$ cat config.mk
export PLATFORM = ihp-sg13g2
export DESIGN_NAME = divisor_iterativo
export DESIGN_NICKNAME = d
export VERILOG_FILES = /design/src/rtl/divisor_iterativo_pkg.sv /design/src/rtl/divisor_iterativo_restador_comparador.sv /design/src/rtl/divisor_iterativo.sv
export SDC_FILE = /design/constraint.sdc
export NUM_CORES = 1
export LEC_CHECK = 0
export BUFFER_PORTS_ARGS = -buffer_cell sg13g2_buf_4
export CELL_PAD_IN_SITES_DETAIL_PLACEMENT = 0
export CELL_PAD_IN_SITES_GLOBAL_PLACEMENT = 1
export CORE_MARGIN = 18
export CORE_UTILIZATION = 40
export DETAILED_ROUTE_END_ITERATION = 16
export GPL_TIMING_DRIVEN = 0
export PLACE_DENSITY_LB_ADDON = 0.1
export SKIP_LAST_GASP = 1
export SYNTH_ARGS = -nofsm -noshare
export SYNTH_HDL_FRONTEND = slang
export SYNTH_SLANG_ARGS = --single-unit
$ cat constraint.sdc
create_clock -name clk -period 1.3 [get_ports clk]
set_input_delay 0.26 -clock clk [delete_from_list [all_inputs] [get_ports clk]]
set_output_delay 0.26 -clock clk [all_outputs]
set_load 0.02 [all_outputs]
$ cat src/rtl/divisor_iterativo_pkg.sv
// Shared definitions for the iterative divider.
//   - FSM state encodings (IDLE / RUN / DONE)
//   - default operand widths
//   - quotient value reported on a divide-by-zero (all ones)
package divisor_iterativo_pkg;

  localparam int NB_DATA_DEF = 6;
  localparam int NB_DIV_DEF  = 3;

  typedef enum logic [1:0] {
    ST_IDLE = 2'b00,
    ST_RUN  = 2'b01,
    ST_DONE = 2'b10
  } state_e;

  // Quotient reported when the divisor is zero: every bit set.
  function automatic logic [NB_DATA_DEF-1:0] coc_div_cero();
    return {NB_DATA_DEF{1'b1}};
  endfunction

endpackage

$ cat src/rtl/divisor_iterativo_restador_comparador.sv
// Combinational compare/subtract step of the divider.
// Ports:
//   rem   : current remainder accumulator (NB_DATA bits)
//   div   : divisor (NB_DIV bits, zero-extended internally)
//   o_ge  : rem >= div
//   o_dif : rem - div (meaningful only when o_ge is high)
module restador_comparador #(
  parameter int NB_DATA = 6,
  parameter int NB_DIV  = 3
) (
  input  logic [NB_DATA-1:0] rem,
  input  logic [NB_DIV-1:0]  div,
  output logic               o_ge,
  output logic [NB_DATA-1:0] o_dif
);

  logic [NB_DATA-1:0] div_ext;

  assign div_ext = {{(NB_DATA-NB_DIV){1'b0}}, div};
  assign o_ge    = (rem >= div_ext);
  assign o_dif   = rem - div_ext;

endmodule

$ cat src/rtl/divisor_iterativo.sv
// Iterative unsigned divider: one subtraction per clock.
// Ports:
//   clk, i_rst_n : clock (rising edge), async active-low reset
//   i_start      : launch request, sampled only in IDLE
//   i_dividendo  : dividend (NB_DATA), i_divisor : divisor (NB_DIV)
//   o_cociente   : quotient, o_resto : remainder (registered)
//   o_div_cero   : last completed operation had a zero divisor
//   o_busy       : high in RUN, o_done : one-cycle pulse in DONE
module divisor_iterativo
  import divisor_iterativo_pkg::*;
#(
  parameter int NB_DATA = NB_DATA_DEF,
  parameter int NB_DIV  = NB_DIV_DEF
) (
  input  logic               clk,
  input  logic               i_rst_n,
  input  logic               i_start,
  input  logic [NB_DATA-1:0] i_dividendo,
  input  logic [NB_DIV-1:0]  i_divisor,
  output logic [NB_DATA-1:0] o_cociente,
  output logic [NB_DIV-1:0]  o_resto,
  output logic               o_div_cero,
  output logic               o_busy,
  output logic               o_done
);

  localparam logic [NB_DATA-1:0] QUO_ONE = {{(NB_DATA-1){1'b0}}, 1'b1};

  state_e             state_q, state_d;
  logic [NB_DATA-1:0] rem_q, rem_d;
  logic [NB_DATA-1:0] quo_q, quo_d;
  logic [NB_DIV-1:0]  div_q, div_d;
  logic [NB_DATA-1:0] coc_q, coc_d;
  logic [NB_DIV-1:0]  res_q, res_d;
  logic               dz_q, dz_d;

  logic               ge;
  logic [NB_DATA-1:0] dif;

  restador_comparador #(.NB_DATA(NB_DATA), .NB_DIV(NB_DIV)) u_rc (
    .rem   (rem_q),
    .div   (div_q),
    .o_ge  (ge),
    .o_dif (dif)
  );

  always_ff @(posedge clk or negedge i_rst_n) begin
    if (!i_rst_n) begin
      state_q <= ST_IDLE;
      rem_q   <= '0;
      quo_q   <= '0;
      div_q   <= '0;
      coc_q   <= '0;
      res_q   <= '0;
      dz_q    <= 1'b0;
    end else begin
      state_q <= state_d;
      rem_q   <= rem_d;
      quo_q   <= quo_d;
      div_q   <= div_d;
      coc_q   <= coc_d;
      res_q   <= res_d;
      dz_q    <= dz_d;
    end
  end

  always_comb begin
    state_d = state_q;
    rem_d   = rem_q;
    quo_d   = quo_q;
    div_d   = div_q;
    coc_d   = coc_q;
    res_d   = res_q;
    dz_d    = dz_q;
    case (state_q)
      ST_IDLE: begin
        if (i_start) begin
          if (i_divisor != '0) begin
            rem_d   = i_dividendo;
            quo_d   = '0;
            div_d   = i_divisor;
            state_d = ST_RUN;
          end else begin
            // Zero divisor skips RUN entirely and reports immediately.
            coc_d   = {NB_DATA{1'b1}};
            res_d   = '0;
            dz_d    = 1'b1;
            state_d = ST_DONE;
          end
        end
      end
      ST_RUN: begin
        if (ge) begin
          rem_d = dif;
          quo_d = quo_q + QUO_ONE;
        end else begin
          // Final remainder is < div, so truncation loses nothing.
          coc_d   = quo_q;
          res_d   = rem_q[NB_DIV-1:0];
          dz_d    = 1'b0;
          state_d = ST_DONE;
        end
      end
      ST_DONE: state_d = ST_IDLE;
      default: state_d = ST_IDLE;
    endcase
  end

  assign o_cociente = coc_q;
  assign o_resto    = res_q;
  assign o_div_cero = dz_q;
  assign o_busy     = (state_q == ST_RUN);
  assign o_done     = (state_q == ST_DONE);

endmodule
# Word-level counts from Yosys, hierarchy flattened
# Cells that the tools add are included.
[word_totals] reg_bits=27 in_bits=12 output_inout_bits=12 elab_cells=48
[classes] n_addsub=2 order_cmp=1 n_eq_ne=7 mux=24 reduce_logical=7
[ops] cell="$mux 6" count=9
[ops] cell="$pmux 6 s2" count=3
[ops] cell="$mux 3" count=3
[ops] cell="$ne 2x2->1 const B" count=4
[ops] cell="$reduce_and 4->1" count=2
[ops] cell="$add 6x1->6 const B" count=1
[ops] cell="$ge 6x3->1" count=1
[ops] cell="$mux 2" count=3
[ops] cell="$pmux 3 s2" count=1
[ops] cell="$sub 6x3->6" count=1
[ops] cell="$pmux 2 s2" count=1
[ops] cell="$mux 1" count=3
[ops] cell="$reduce_and 3->1" count=1
[ops] cell="$reduce_bool 3->1" count=1
[ops] cell="$eq 2x1->1 const B" count=1
[ops] cell="$eq 2x2->1 const B" count=1
[ops] cell="$logic_not 2->1" count=1
[ops] cell="$ne 2x1->1 const B" count=1
[ops] cell="$pmux 1 s2" count=1
[ops] cell="$reduce_and 2->1" count=1
[ops] cell="$reduce_bool 2->1" count=1

# Longest topological paths before layout
# Gate-level depths: netlist of the first run.
[logic_depth] word_depth=4 mapped_depth=6 ltp_nobuf=6

# By module
# A second synthesis of the first run with hierarchy kept.
[unflattened] cells_unflattened=151 hier_area_um2=2516.6
[modules_own_cells] mod="divisor_iterativo" n_inst=1 cells_per_inst=132 area_per_inst_um2=2289.8 seq_area_each_um2=1322.7
[modules_own_cells] mod="restador_comparador" n_inst=1 cells_per_inst=19 area_per_inst_um2=226.8 seq_area_each_um2=0.0

# Least setup slack after synthesis of the first run
# No wires, ideal clock.
[synth_path] kind="reg2reg" from="reg div_q[0]" to="reg res_q[0], in the netlist o_resto[0]" setup_ns=0.128 arrival_ns=1.097 required_time_ns=1.172 setup_slack_ns=0.075 path_stages_with_launch=7 n_path_buf=0 synth_period_minus_slack_ns=1.225 cell_sequence="dfrbpq_1 > nor2b_2 > a221oi_1 > nor3_2 > o21ai_1 > inv_2 > o21ai_1"
[synth_between] elab_chain_cells=3
[synth_lines] element="start, declared" line_no="divisor_iterativo.sv:32" source="logic [NB_DIV-1:0] div_q, div_d;"
[synth_lines] element="start signal, assigned" line_no="divisor_iterativo.sv:60" source="div_q <= div_d;"
[synth_lines] element="$ge 6x3->1" line_no="divisor_iterativo_restador_comparador.sv:20" source="assign o_ge = (rem >= div_ext);"
[synth_lines] element="$ne 2x2->1 (no line)"
[synth_lines] element="$reduce_and 4->1 (no line)"
[synth_lines] element="end signal, assigned" line_no="divisor_iterativo.sv:62" source="res_q <= res_d;"
[synth_lines] element="end, declared" line_no="divisor_iterativo.sv:34" source="logic [NB_DIV-1:0] res_q, res_d;"
# No other way between the ends.
# A chain may end at the register's enable or synchronous reset.

# Worst setup path after layout of the first run
[layout_path] from="reg state_q[1]" to="out o_busy"
[layout_between] elab_chain_cells=1
[layout_lines] element="start, declared" line_no="divisor_iterativo.sv:29" source="state_e state_q, state_d;"
[layout_lines] element="start signal, assigned" line_no="divisor_iterativo.sv:57" source="state_q <= state_d;"
[layout_lines] element="$eq 2x1->1" line_no="divisor_iterativo.sv:112" source="assign o_busy = (state_q == ST_RUN);"
[layout_lines] element="end, declared" line_no="divisor_iterativo.sv:23" source="output logic o_busy,"
# No other way between the ends.

==> results.yml, run 1 <==
status:
  status: "complete, but fails checks"
  violations: "setup timing"
hold_path:
  hp-class: "in2reg"
  min_path_cells: 3
  hold_path_end: "rem_q[5]$_DFFE_PN0P_"
  min_from: "i_dividendo[5]"
flow_run:
  maxCapViolCount: 0
die:
  nWellTaps: 0
  io_pins: 24
  rows: 20
  start_util_pct: 42.47
  die-area_mm2: 0.01345
  die_h_um: 116.0
  die_w_um: 116.0
  coreArea_mm2: 0.006024
critical_path:
  crit_path_end_kind: "primary output"
  reg2reg_from: "div_q[0]$_DFFE_PN0P_"
  cp.arrival_ns: 1.05
  r2r_slack_ns: 0.01
  r2r-end: "o_resto[2]$_DFFE_PN0P_"
  crit_type: "reg2out"
  critical_path_required_ns: 1.04
  cp_max_fo: 8
  rr_worst_depth: 8
  startpoint_type: "register"
routing:
  drc_errors: 0
  metal2Wirelength_um: 2734
  ant_nets: 0
  via_count: 1302
  route.metal3.wl_um: 2485
  drt_wl_total_um: 5306
  viasPerCell: 5.972
  wl_per_cell_um: 24.34
  route.metal4.wl_um: 86
  drt_iter0_markers: 63
  dr.pass1.iters: 4
clock_network:
  clk_latency_ns: 0.20
  clockBufferDepth: 2
  cts_sinks: 27
  tritoncts: "built"
  cts-root-buf: "buf_4"
  h-tree-depth: 2
  clkTransAtPathRegs_ns: 0.06
  numCtsBuffers: 5
global_route:
  grt_use_total_pct: 5.491
  grt_pass1_wl_um: 8222
  overflow: 0
  grt_pass1_vias: 1301
  grt_max_degree: 9
  antenna_found_initial: 0
synthesis:
  yosys_warnings: 1
  synth_area_mm2: 0.002558
  yosysSeqAreaShare_pct: 51.71
  synth_nets: 168
  synth-seq-cells: 27
  synth.distinct_cells: 28
  syn_avg_cell_area_um2: 16.40
  netlist_instances: 156
  ys.flop_type: "dfrbpq_1"
power:
  power_density_mw_per_mm2: 1116
  vdd.ir_drop.worst_v: 0.007361
  design_power_total_mw: 3.719
  seqPwrFrac_pct: 48.8
  power_frac_comb_pct: 42.4
  switching_share_pct: 32.13
  p_sw_mw: 1.195
  intPower_mw: 2.524
  leakagePower_nw: 182.8
  clkPwrFrac_pct: 8.9
final_layout:
  area_growth_pct: 30.21
  drive_gt1_share_pct: 25.23
  num_antenna_cells: 0
  instances_no_fill: 218
  layout.nets: 231
timing:
  slew_headroom_pct: 85.07
  setup_viol: 1
  finalClockSkew_ns: 0.009080
  fin_crit_ns: 1.309
  hold_viol: 0
  final.setup.worst_slack_ns: -0.008756
  rsz0062_at_grt: "true"
  period_share_pct: 100.7
  maxSlewViolCount: 0
  timing.hold.ws_ns: 0.2336
  drv_fanout: 0
  worst_slew_pin_slew_ns: 0.3744
  max_freq_mhz: 764.1
placed_design:
  dp.cells: 188
  dp_hpwl_um: 3761
  io_buffers: 23
  gp_congestion: 0.4684
power by group through the flow:
stage,Sequential (mW),Clock (mW),Combinational (mW)
detailed placement,1.82,0,1.27
CTS,1.81,0.340,1.37
global route,1.85,0.366,1.73
finish,1.81,0.331,1.57
global placement,1.81,0,1.22
floorplan,1.82,0,0.771
cell families (layout without fill, tap and decap cells):
kind of cell,Yosys count,in the layout,synth area share [%]
AND/OR/NAND/NOR,60,60,22.06
AO/OA/AOI/OAI,38,38,16.23
flip-flops,27,27,51.71
buffers and inverters,24,86,5.603
XOR/XNOR,4,4,2.270
multiplexers,3,3,2.128
layout by cell type, fill, tap and decap left out, drive strengths merged:
cell | Yosys | final
dfrbpq | 27 | 27
or2 | 2 | 2
nor2 | 14 | 14
o21ai | 14 | 14
nand3 | 12 | 12
nor3 | 6 | 6
nand2b | 3 | 3
or3 | 1 | 1
and3 | 1 | 1
mux2 | 3 | 3
nand2 | 5 | 5
nand3b | 2 | 2
buf | 6 | 67
or4 | 3 | 3
nor4 | 3 | 3
a22oi | 8 | 8
inv | 18 | 19
a221oi | 5 | 5
and2 | 1 | 1
nor2b | 3 | 3
nand4 | 4 | 4
xor2 | 1 | 1
xnor2 | 3 | 3
a21oi | 3 | 3
a21o | 8 | 8
critical path, stage by stage, from the launching register on:
cell	delay [ns]
dfrbpq_2	0.21
nand2b_2	0.12
inv_2	0.05
buf_2	0.09
buf_4	0.12
buf_8	0.09
buf_8	0.08
buf_4	0.10
worst max-delay path by stage:
stage	start	end	slack, ns	depth (start not counted)
5_1_grt	div_q[0]$_DFFE_PN0P_	o_resto[2]$_DFFE_PN0P_	-0.08	8
3_3_place_gp	i_divisor[0]	rem_q[0]$_DFFE_PN0P_	-0.27	5
2_1_floorplan	div_q[0]$_DFFE_PN0P_	o_resto[0]$_DFFE_PN0P_	0.07	6
6_report	state_q[1]$_DFFE_PN0P_	o_busy	-0.009	7
3_5_place_dp	div_q[0]$_DFFE_PN0P_	o_resto[2]$_DFFE_PN0P_	-0.27	6
4_1_cts	state_q[1]$_DFFE_PN0P_	o_busy	-0.10	7
synth_stat cells, drive strengths merged (2+ instances only):
| cell | instances | area share (%) |
|---|---|---|
| nand2 | 5 | 1.4 |
| xnor2 | 3 | 1.7 |
| or4 | 3 | 1.7 |
| nor4 | 3 | 1.3 |
| or2 | 2 | 0.71 |
| a221oi | 5 | 2.8 |
| a22oi | 8 | 3.4 |
| nor2 | 14 | 4.0 |
| inv | 18 | 3.9 |
| nand4 | 4 | 1.7 |
| a21oi | 3 | 1.1 |
| nor3 | 6 | 2.4 |
| buf | 6 | 1.7 |
| nand3b | 2 | 0.99 |
| o21ai | 14 | 5.0 |
| mux2 | 3 | 2.1 |
| dfrbpq | 27 | 52 |
| nor2b | 3 | 1.2 |
| a21o | 8 | 4.0 |
| nand3 | 12 | 4.3 |
| nand2b | 3 | 1.1 |
layout make-up:
type | instances | area [µm²]
fillers | 358 | 2693
flip-flops and latches | 27 | 1335
inverters | 18 | 105.2
plain buffers | 6 | 61.69
clock inverters | 1 | 5.443
repair buffers | 56 | 615.1
multi-input cells | 105 | 1136
clock buffers | 5 | 72.58
registers in the layout, summed over array words and instances (netlist names):
name	count
div_q	3
o_cociente	6
o_div_cero	1
o_resto	3
quo_q	6
rem_q	6
state_q	2
metrics by stage:
stage	TNS, ns	utilization (%)	worst slack, ns	area [µm²]
after floorplan	0	-	0.07460	2558
after global placement	-4.374	48.01	-0.2654	2892
after detailed placement	-4.553	49.10	-0.2728	2957
after CTS	-0.1783	52.26	-0.1025	3148
after global routing	-0.7758	55.30	-0.08182	3331
final	-0.008756	55.30	-0.008756	3331
metal layers:
metal   track usage, %  vias up  part of all wire, %
Metal4               0        0                  1.6
Metal2           13.13      587                   52
Metal5               0        -                    0
Metal3           9.290       18                   47
Metal1               -      697                    -
timing repair:
action	in CTS	in global routing
endpoints found under the hold margin	0	0
endpoints found under the setup margin	24	22
gates resized for setup	13	12
pin swaps	4	11
hold buffers	0	0
setup buffers	8	16
Note: power is estimated with default switching activity, not from simulation.
==> inputs of run 2 (changes only) <==
- GPL_TIMING_DRIVEN: 0 -> default
==> run 2 against run 1 <==
  * Clock skew is 0.0043 ns lower
  * Sequential share of layout area is 0.59 points higher
  * Final area is 2.1% lower
  * Largest power group unchanged
  * First-iteration DRC count is 83% higher
  * Utilization is 1.2 points lower
  * Die area stayed put
  * Critical path depth is 1 lower
  * The flow now finishes without violations
  * Non-clock buffer count is 2 lower
==> results.yml, run 2 (synthesis gave the netlist of run 1 again) <==
die:
  coreArea_mm2: 0.006024
  io_pins: 24
  nWellTaps: 0
  start_util_pct: 42.47
  rows: 20
  die_w_um: 116.0
  die_h_um: 116.0
  die-area_mm2: 0.01345
clock_network:
  clkTransAtPathRegs_ns: 0.05
  cts-root-buf: "buf_4"
  tritoncts: "built"
  clockBufferDepth: 2
  clk_latency_ns: 0.19
  cts_sinks: 27
  numCtsBuffers: 5
  h-tree-depth: 2
  ctsHoldBuffers: 0
placed_design:
  dp.cells: 199
  io_buffers: 23
  place_ws_ns: 0.00007316
  dp_hpwl_um: 3925
  gp_congestion: 0.4694
power:
  switching_share_pct: 32.26
  intPower_mw: 2.460
  leakagePower_nw: 188.6
  p_sw_mw: 1.172
  vdd.ir_drop.worst_v: 0.006272
  design_power_total_mw: 3.632
  clkPwrFrac_pct: 8.8
  power_density_mw_per_mm2: 1114
  seqPwrFrac_pct: 49.4
  power_frac_comb_pct: 41.8
timing:
  maxSlewViolCount: 0
  fin_crit_ns: 1.242
  finalClockSkew_ns: 0.004746
  max_freq_mhz: 805.4
  hold_viol: 0
  setup_tns_ns: 0
  slew_headroom_pct: 87.42
  worst_slew_pin_slew_ns: 0.3154
  timing.hold.ws_ns: 0.2427
  setup_viol: 0
  final.setup.worst_slack_ns: 0.05837
  drv_fanout: 0
  rsz0062_at_grt: "true"
  period_share_pct: 95.51
global_route:
  overflow: 0
  grt_use_total_pct: 5.408
  grt_pass1_wl_um: 8316
  grt_max_degree: 9
  antenna_found_initial: 0
  grt_pass1_vias: 1382
final_layout:
  final_cell_mix: "32 x buf_1, 30 x buf_4, 25 x dfrbpq_1"
  layout.nets: 229
  area_growth_pct: 27.45
  drive_gt1_share_pct: 18.52
  multi_input_area_mm2: 0.001109
  layout.area.seq_mm2: 0.001326
  final_common_cell: "buf_1"
  fillers: 351
  instances_no_fill: 216
  num_antenna_cells: 0
critical_path:
  path_buf_inv: 1
  critical_path_required_ns: 1.36
  slowest_delay_ns: 0.28
  cp_max_fo: 4
  crit_type: "reg2reg"
  crit_path_end_kind: "register"
  cp_common_cell: "a221oi_1"
  critPathSlowestCell: "nor4_1"
  startpoint_type: "register"
  path_delay_family: "compound AO/OA/AOI/OAI gates"
  crit_chain: "nor2b_2 -> a221oi_1 -> buf_1 -> nor4_1 -> o21ai_1 -> a221oi_1"
  cp.arrival_ns: 1.30
routing:
  drt_iter0_markers: 115
  wl_per_cell_um: 23.84
  viasPerCell: 6.046
  drt_wl_total_um: 5149
  via_count: 1306
  ant_nets: 0
  drc_errors: 0
  dr.pass1.iters: 6
flow_run:
  maxCapViolCount: 0
hold_path:
  hp-class: "in2reg"
status:
  status: "completed"
[run 2: changes by cell type in the layout (fill, tap and decap cells not counted), moves of 2 or more]
cell	delta
buf_2	-5
dfrbpq_2	-5
nor4_2	-2
dfrbpq_1	+5
nor4_1	+2
buf_1	+4
[run 2: worst reg2reg max path, delay by kind of cell (launching register included)]
| family | cells | stage delay [ns] |
|---|---|---|
| AOI/OAI and AO/OA | 3 | 0.41 |
| buffers and inverters | 1 | 0.11 |
| DFF | 1 | 0.20 |
| and+or+nand+nor | 2 | 0.39 |
[run 2: what timing repair did]
action,CTS,global route
endpoints found under the hold margin,0,0
gates resized for setup,0,9
setup buffers,0,11
setup endpoints to repair,0,20
[run 2: power by group through the flow]
stage	Sequential, mW	Combinational, mW	Clock, mW
finish	1.79	1.52	0.321
global route	1.82	1.68	0.363
CTS	1.78	1.39	0.334
detailed placement	1.79	1.39	0
global placement	1.79	1.36	0
floorplan	1.82	0.771	0
[run 2: through the flow]
step	util (%)	cell area [µm²]
after floorplan	-	2558
after global placement	50.75	3057
after detailed placement	50.75	3057
after CTS	52.05	3135
after global routing	54.13	3260
final	54.13	3260
[run 2: area by class of cell]
| class | count | area share [%] |
|---|---|---|
| sequential | 27 | 40.68 |
| multi-input combinational | 105 | 34.00 |
| timing repair buffer | 60 | 19.53 |
| inverter | 18 | 3.395 |
| clock buffer | 5 | 2.226 |
| clock inverter | 1 | 0.1669 |
[run 2: worst paths after layout]
kind | from | endpoint | slack, ns | depth (start not counted)
setup reg to reg | div_q[0]$_DFFE_PN0P_ | rem_q[0]$_DFFE_PN0P_ | 0.06 | 6
hold / removal | i_dividendo[3] | rem_q[3]$_DFFE_PN0P_ | 0.24 | 3
min in group asynchronous | i_rst_n | quo_q[0]$_DFFE_PN0P_ | 0.27 | 1
max in group asynchronous | i_rst_n | div_q[0]$_DFFE_PN0P_ | 0.72 | 2
hold reg to reg | o_cociente[2]$_DFFE_PN0P_ | o_cociente[2]$_DFFE_PN0P_ | 0.31 | 2
setup / recovery | div_q[0]$_DFFE_PN0P_ | rem_q[0]$_DFFE_PN0P_ | 0.06 | 6
[run 2: layer usage]
metal	GRT usage, %	routed length, µm	part of all wire [%]	vias to the layer above
Metal3	8.873	2433	47	16
Metal5	0	0	0	-
Metal2	13.31	2626	51	590
Metal4	0	89	1.7	0
Metal1	-	-	-	700
==> inputs of run 3 (changes only) <==
- CORE_UTILIZATION: 40 -> 44
- clock period: 1.3 -> 1.4 ns (I/O delays scaled with it)
==> run 3 against run 2 <==
  * Global-route usage is 0.50 points higher
  * Combinational power is 19% lower
  * First-iteration DRC count is 42% lower
  * Final area is 5.3% lower
  * Worst setup slack better by 0.026 ns
  * Utilization is 2.6 points higher
  * Via count is 0.84% lower
  * Maximum frequency is 5.6% lower
  * Total power is 12% lower
  * Critical path type unchanged
  * Critical endpoint is now quo_q[1]$_DFFE_PN0P_
  * Largest cell class unchanged
==> results.yml, run 3 (synthesis gave the netlist of run 1 again) <==
timing:
  worst_slew_pin_slew_ns: 0.3701
  fin_crit_ns: 1.315
  period_share_pct: 93.96
  setup_viol: 0
  maxSlewViolCount: 0
  rsz0062_at_grt: "false"
  max_freq_mhz: 760.2
  finalClockSkew_ns: 0.005761
  slew_headroom_pct: 85.24
  hold_viol: 0
  drv_fanout: 0
critical_path:
  slowest_delay_ns: 0.32
  cp_max_fo: 6
  endpoint: "quo_q[1]$_DFFE_PN0P_"
  startpoint: "rem_q[0]$_DFFE_PN0P_"
  crit_type: "reg2reg"
  crit_chain: "nor2b_2 -> a221oi_1 -> or3_1 -> a21oi_1 -> buf_1 -> a21o_1"
  reg2reg_from: "rem_q[0]$_DFFE_PN0P_"
  path_buf_inv: 1
  cp.arrival_ns: 1.40
  rr_worst_depth: 6
  critPathSlowestCell: "a221oi_1"
  r2r-end: "quo_q[1]$_DFFE_PN0P_"
  critical_path_required_ns: 1.49
  r2r_slack_ns: 0.08
  cp.depth: 6
  crit_path_end_kind: "register"
  startpoint_type: "register"
  path_delay_family: "compound AO/OA/AOI/OAI gates"
routing:
  ant_nets: 0
  wl_per_cell_um: 24.93
  drt_iter0_markers: 67
  drt_wl_total_um: 4986
  drc_errors: 0
  dr.pass1.iters: 4
  via_count: 1295
  viasPerCell: 6.475
global_route:
  grt_pass1_wl_um: 8208
  antenna_found_initial: 0
  grt_pass1_vias: 1319
  grt_use_total_pct: 5.904
  overflow: 0
  grt_max_degree: 9
power:
  power_density_mw_per_mm2: 1037
  leakagePower_nw: 160.8
  vdd.ir_drop.worst_v: 0.007264
clock_network:
  numCtsBuffers: 5
  cts-root-buf: "buf_4"
  tritoncts: "built"
  h-tree-depth: 2
  clkTransAtPathRegs_ns: 0.05
  ctsHoldBuffers: 0
  clockBufferDepth: 2
  post_cts.repair.setup_buffers: 0
  clk_latency_ns: 0.20
  cts_resized: 0
  cts_sinks: 27
hold_path:
  min_from: "i_dividendo[3]"
  min_path_cells: 3
  hp-class: "in2reg"
die:
  die_h_um: 112.3
  die-area_mm2: 0.01260
  io_pins: 24
  coreArea_mm2: 0.005447
  die_w_um: 112.3
  rows: 19
  nWellTaps: 0
  start_util_pct: 46.97
final_layout:
  area_growth_pct: 20.71
  instances_no_fill: 200
  layout.nets: 213
  final_common_cell: "buf_4"
  num_antenna_cells: 0
  drive_gt1_share_pct: 16.50
  final_cell_mix: "29 x buf_4, 27 x dfrbpq_1, 19 x buf_1"
  design_area_mm2: 0.003088
placed_design:
  post_dp_cell_area_mm2: 0.003010
  dp_hpwl_um: 3881
  dp.cells: 194
  io_buffers: 23
  gp_congestion: 0.4594
flow_run:
  maxCapViolCount: 0
status:
  status: "completed"
run 3: how the worst min path moves through the flow:
stage,end,slack (ns)
floorplan,o_resto[1]$_DFFE_PN0P_,0.30
global placement,o_resto[1]$_DFFE_PN0P_,0.29
detailed placement,o_resto[2]$_DFFE_PN0P_,0.29
CTS,rem_q[5]$_DFFE_PN0P_,0.25
global route,rem_q[5]$_DFFE_PN0P_,0.24
finish,rem_q[3]$_DFFE_PN0P_,0.26
run 3: layout make-up:
| type | instances | area, µm² |
|---|---|---|
| flip-flops and latches | 27 | 1323 |
| inverters | 18 | 99.79 |
| clock inverters | 1 | 5.443 |
| clock buffers | 5 | 72.58 |
| repair buffers | 44 | 495.3 |
| fillers | 323 | 2359 |
| multi-input cells | 105 | 1092 |
run 3: metrics by stage:
step           utilization (%)  hold slack (ns)   TNS, ns  setup WS [ns]  total power, mW
2_1_floorplan                -           0.2974         0         0.1746            2.410
3_3_place_gp             55.26           0.2922         0        0.01653            2.873
3_5_place_dp             55.26           0.2930  -0.02627       -0.02627            2.909
4_1_cts                  56.70           0.2544         0        0.09801            3.211
5_1_grt                  56.70           0.2433         0       0.001248            3.398
6_report                 56.70           0.2584         0        0.08457            3.202
run 3: layer usage:
| metal | routed length (µm) | global-route usage, % |
|---|---|---|
| Metal4 | 183 | 0 |
| Metal5 | 0 | 0 |
| Metal3 | 2221 | 9.209 |
| Metal2 | 2581 | 15.14 |
run 3: worst reg2reg max path, stage delays in order, from the launching register on:
cell and delay (ns):
dfrbpq_1 0.23, nor2b_2 0.07, a221oi_1 0.32, or3_1 0.20
a21oi_1 0.09, buf_1 0.16, a21o_1 0.14
run 3: power by group:
group	internal, mW	total [mW]	switching [mW]
clock	0.134	0.302	0.167
sequential	1.47	1.67	0.202
combinational	0.556	1.23	0.672
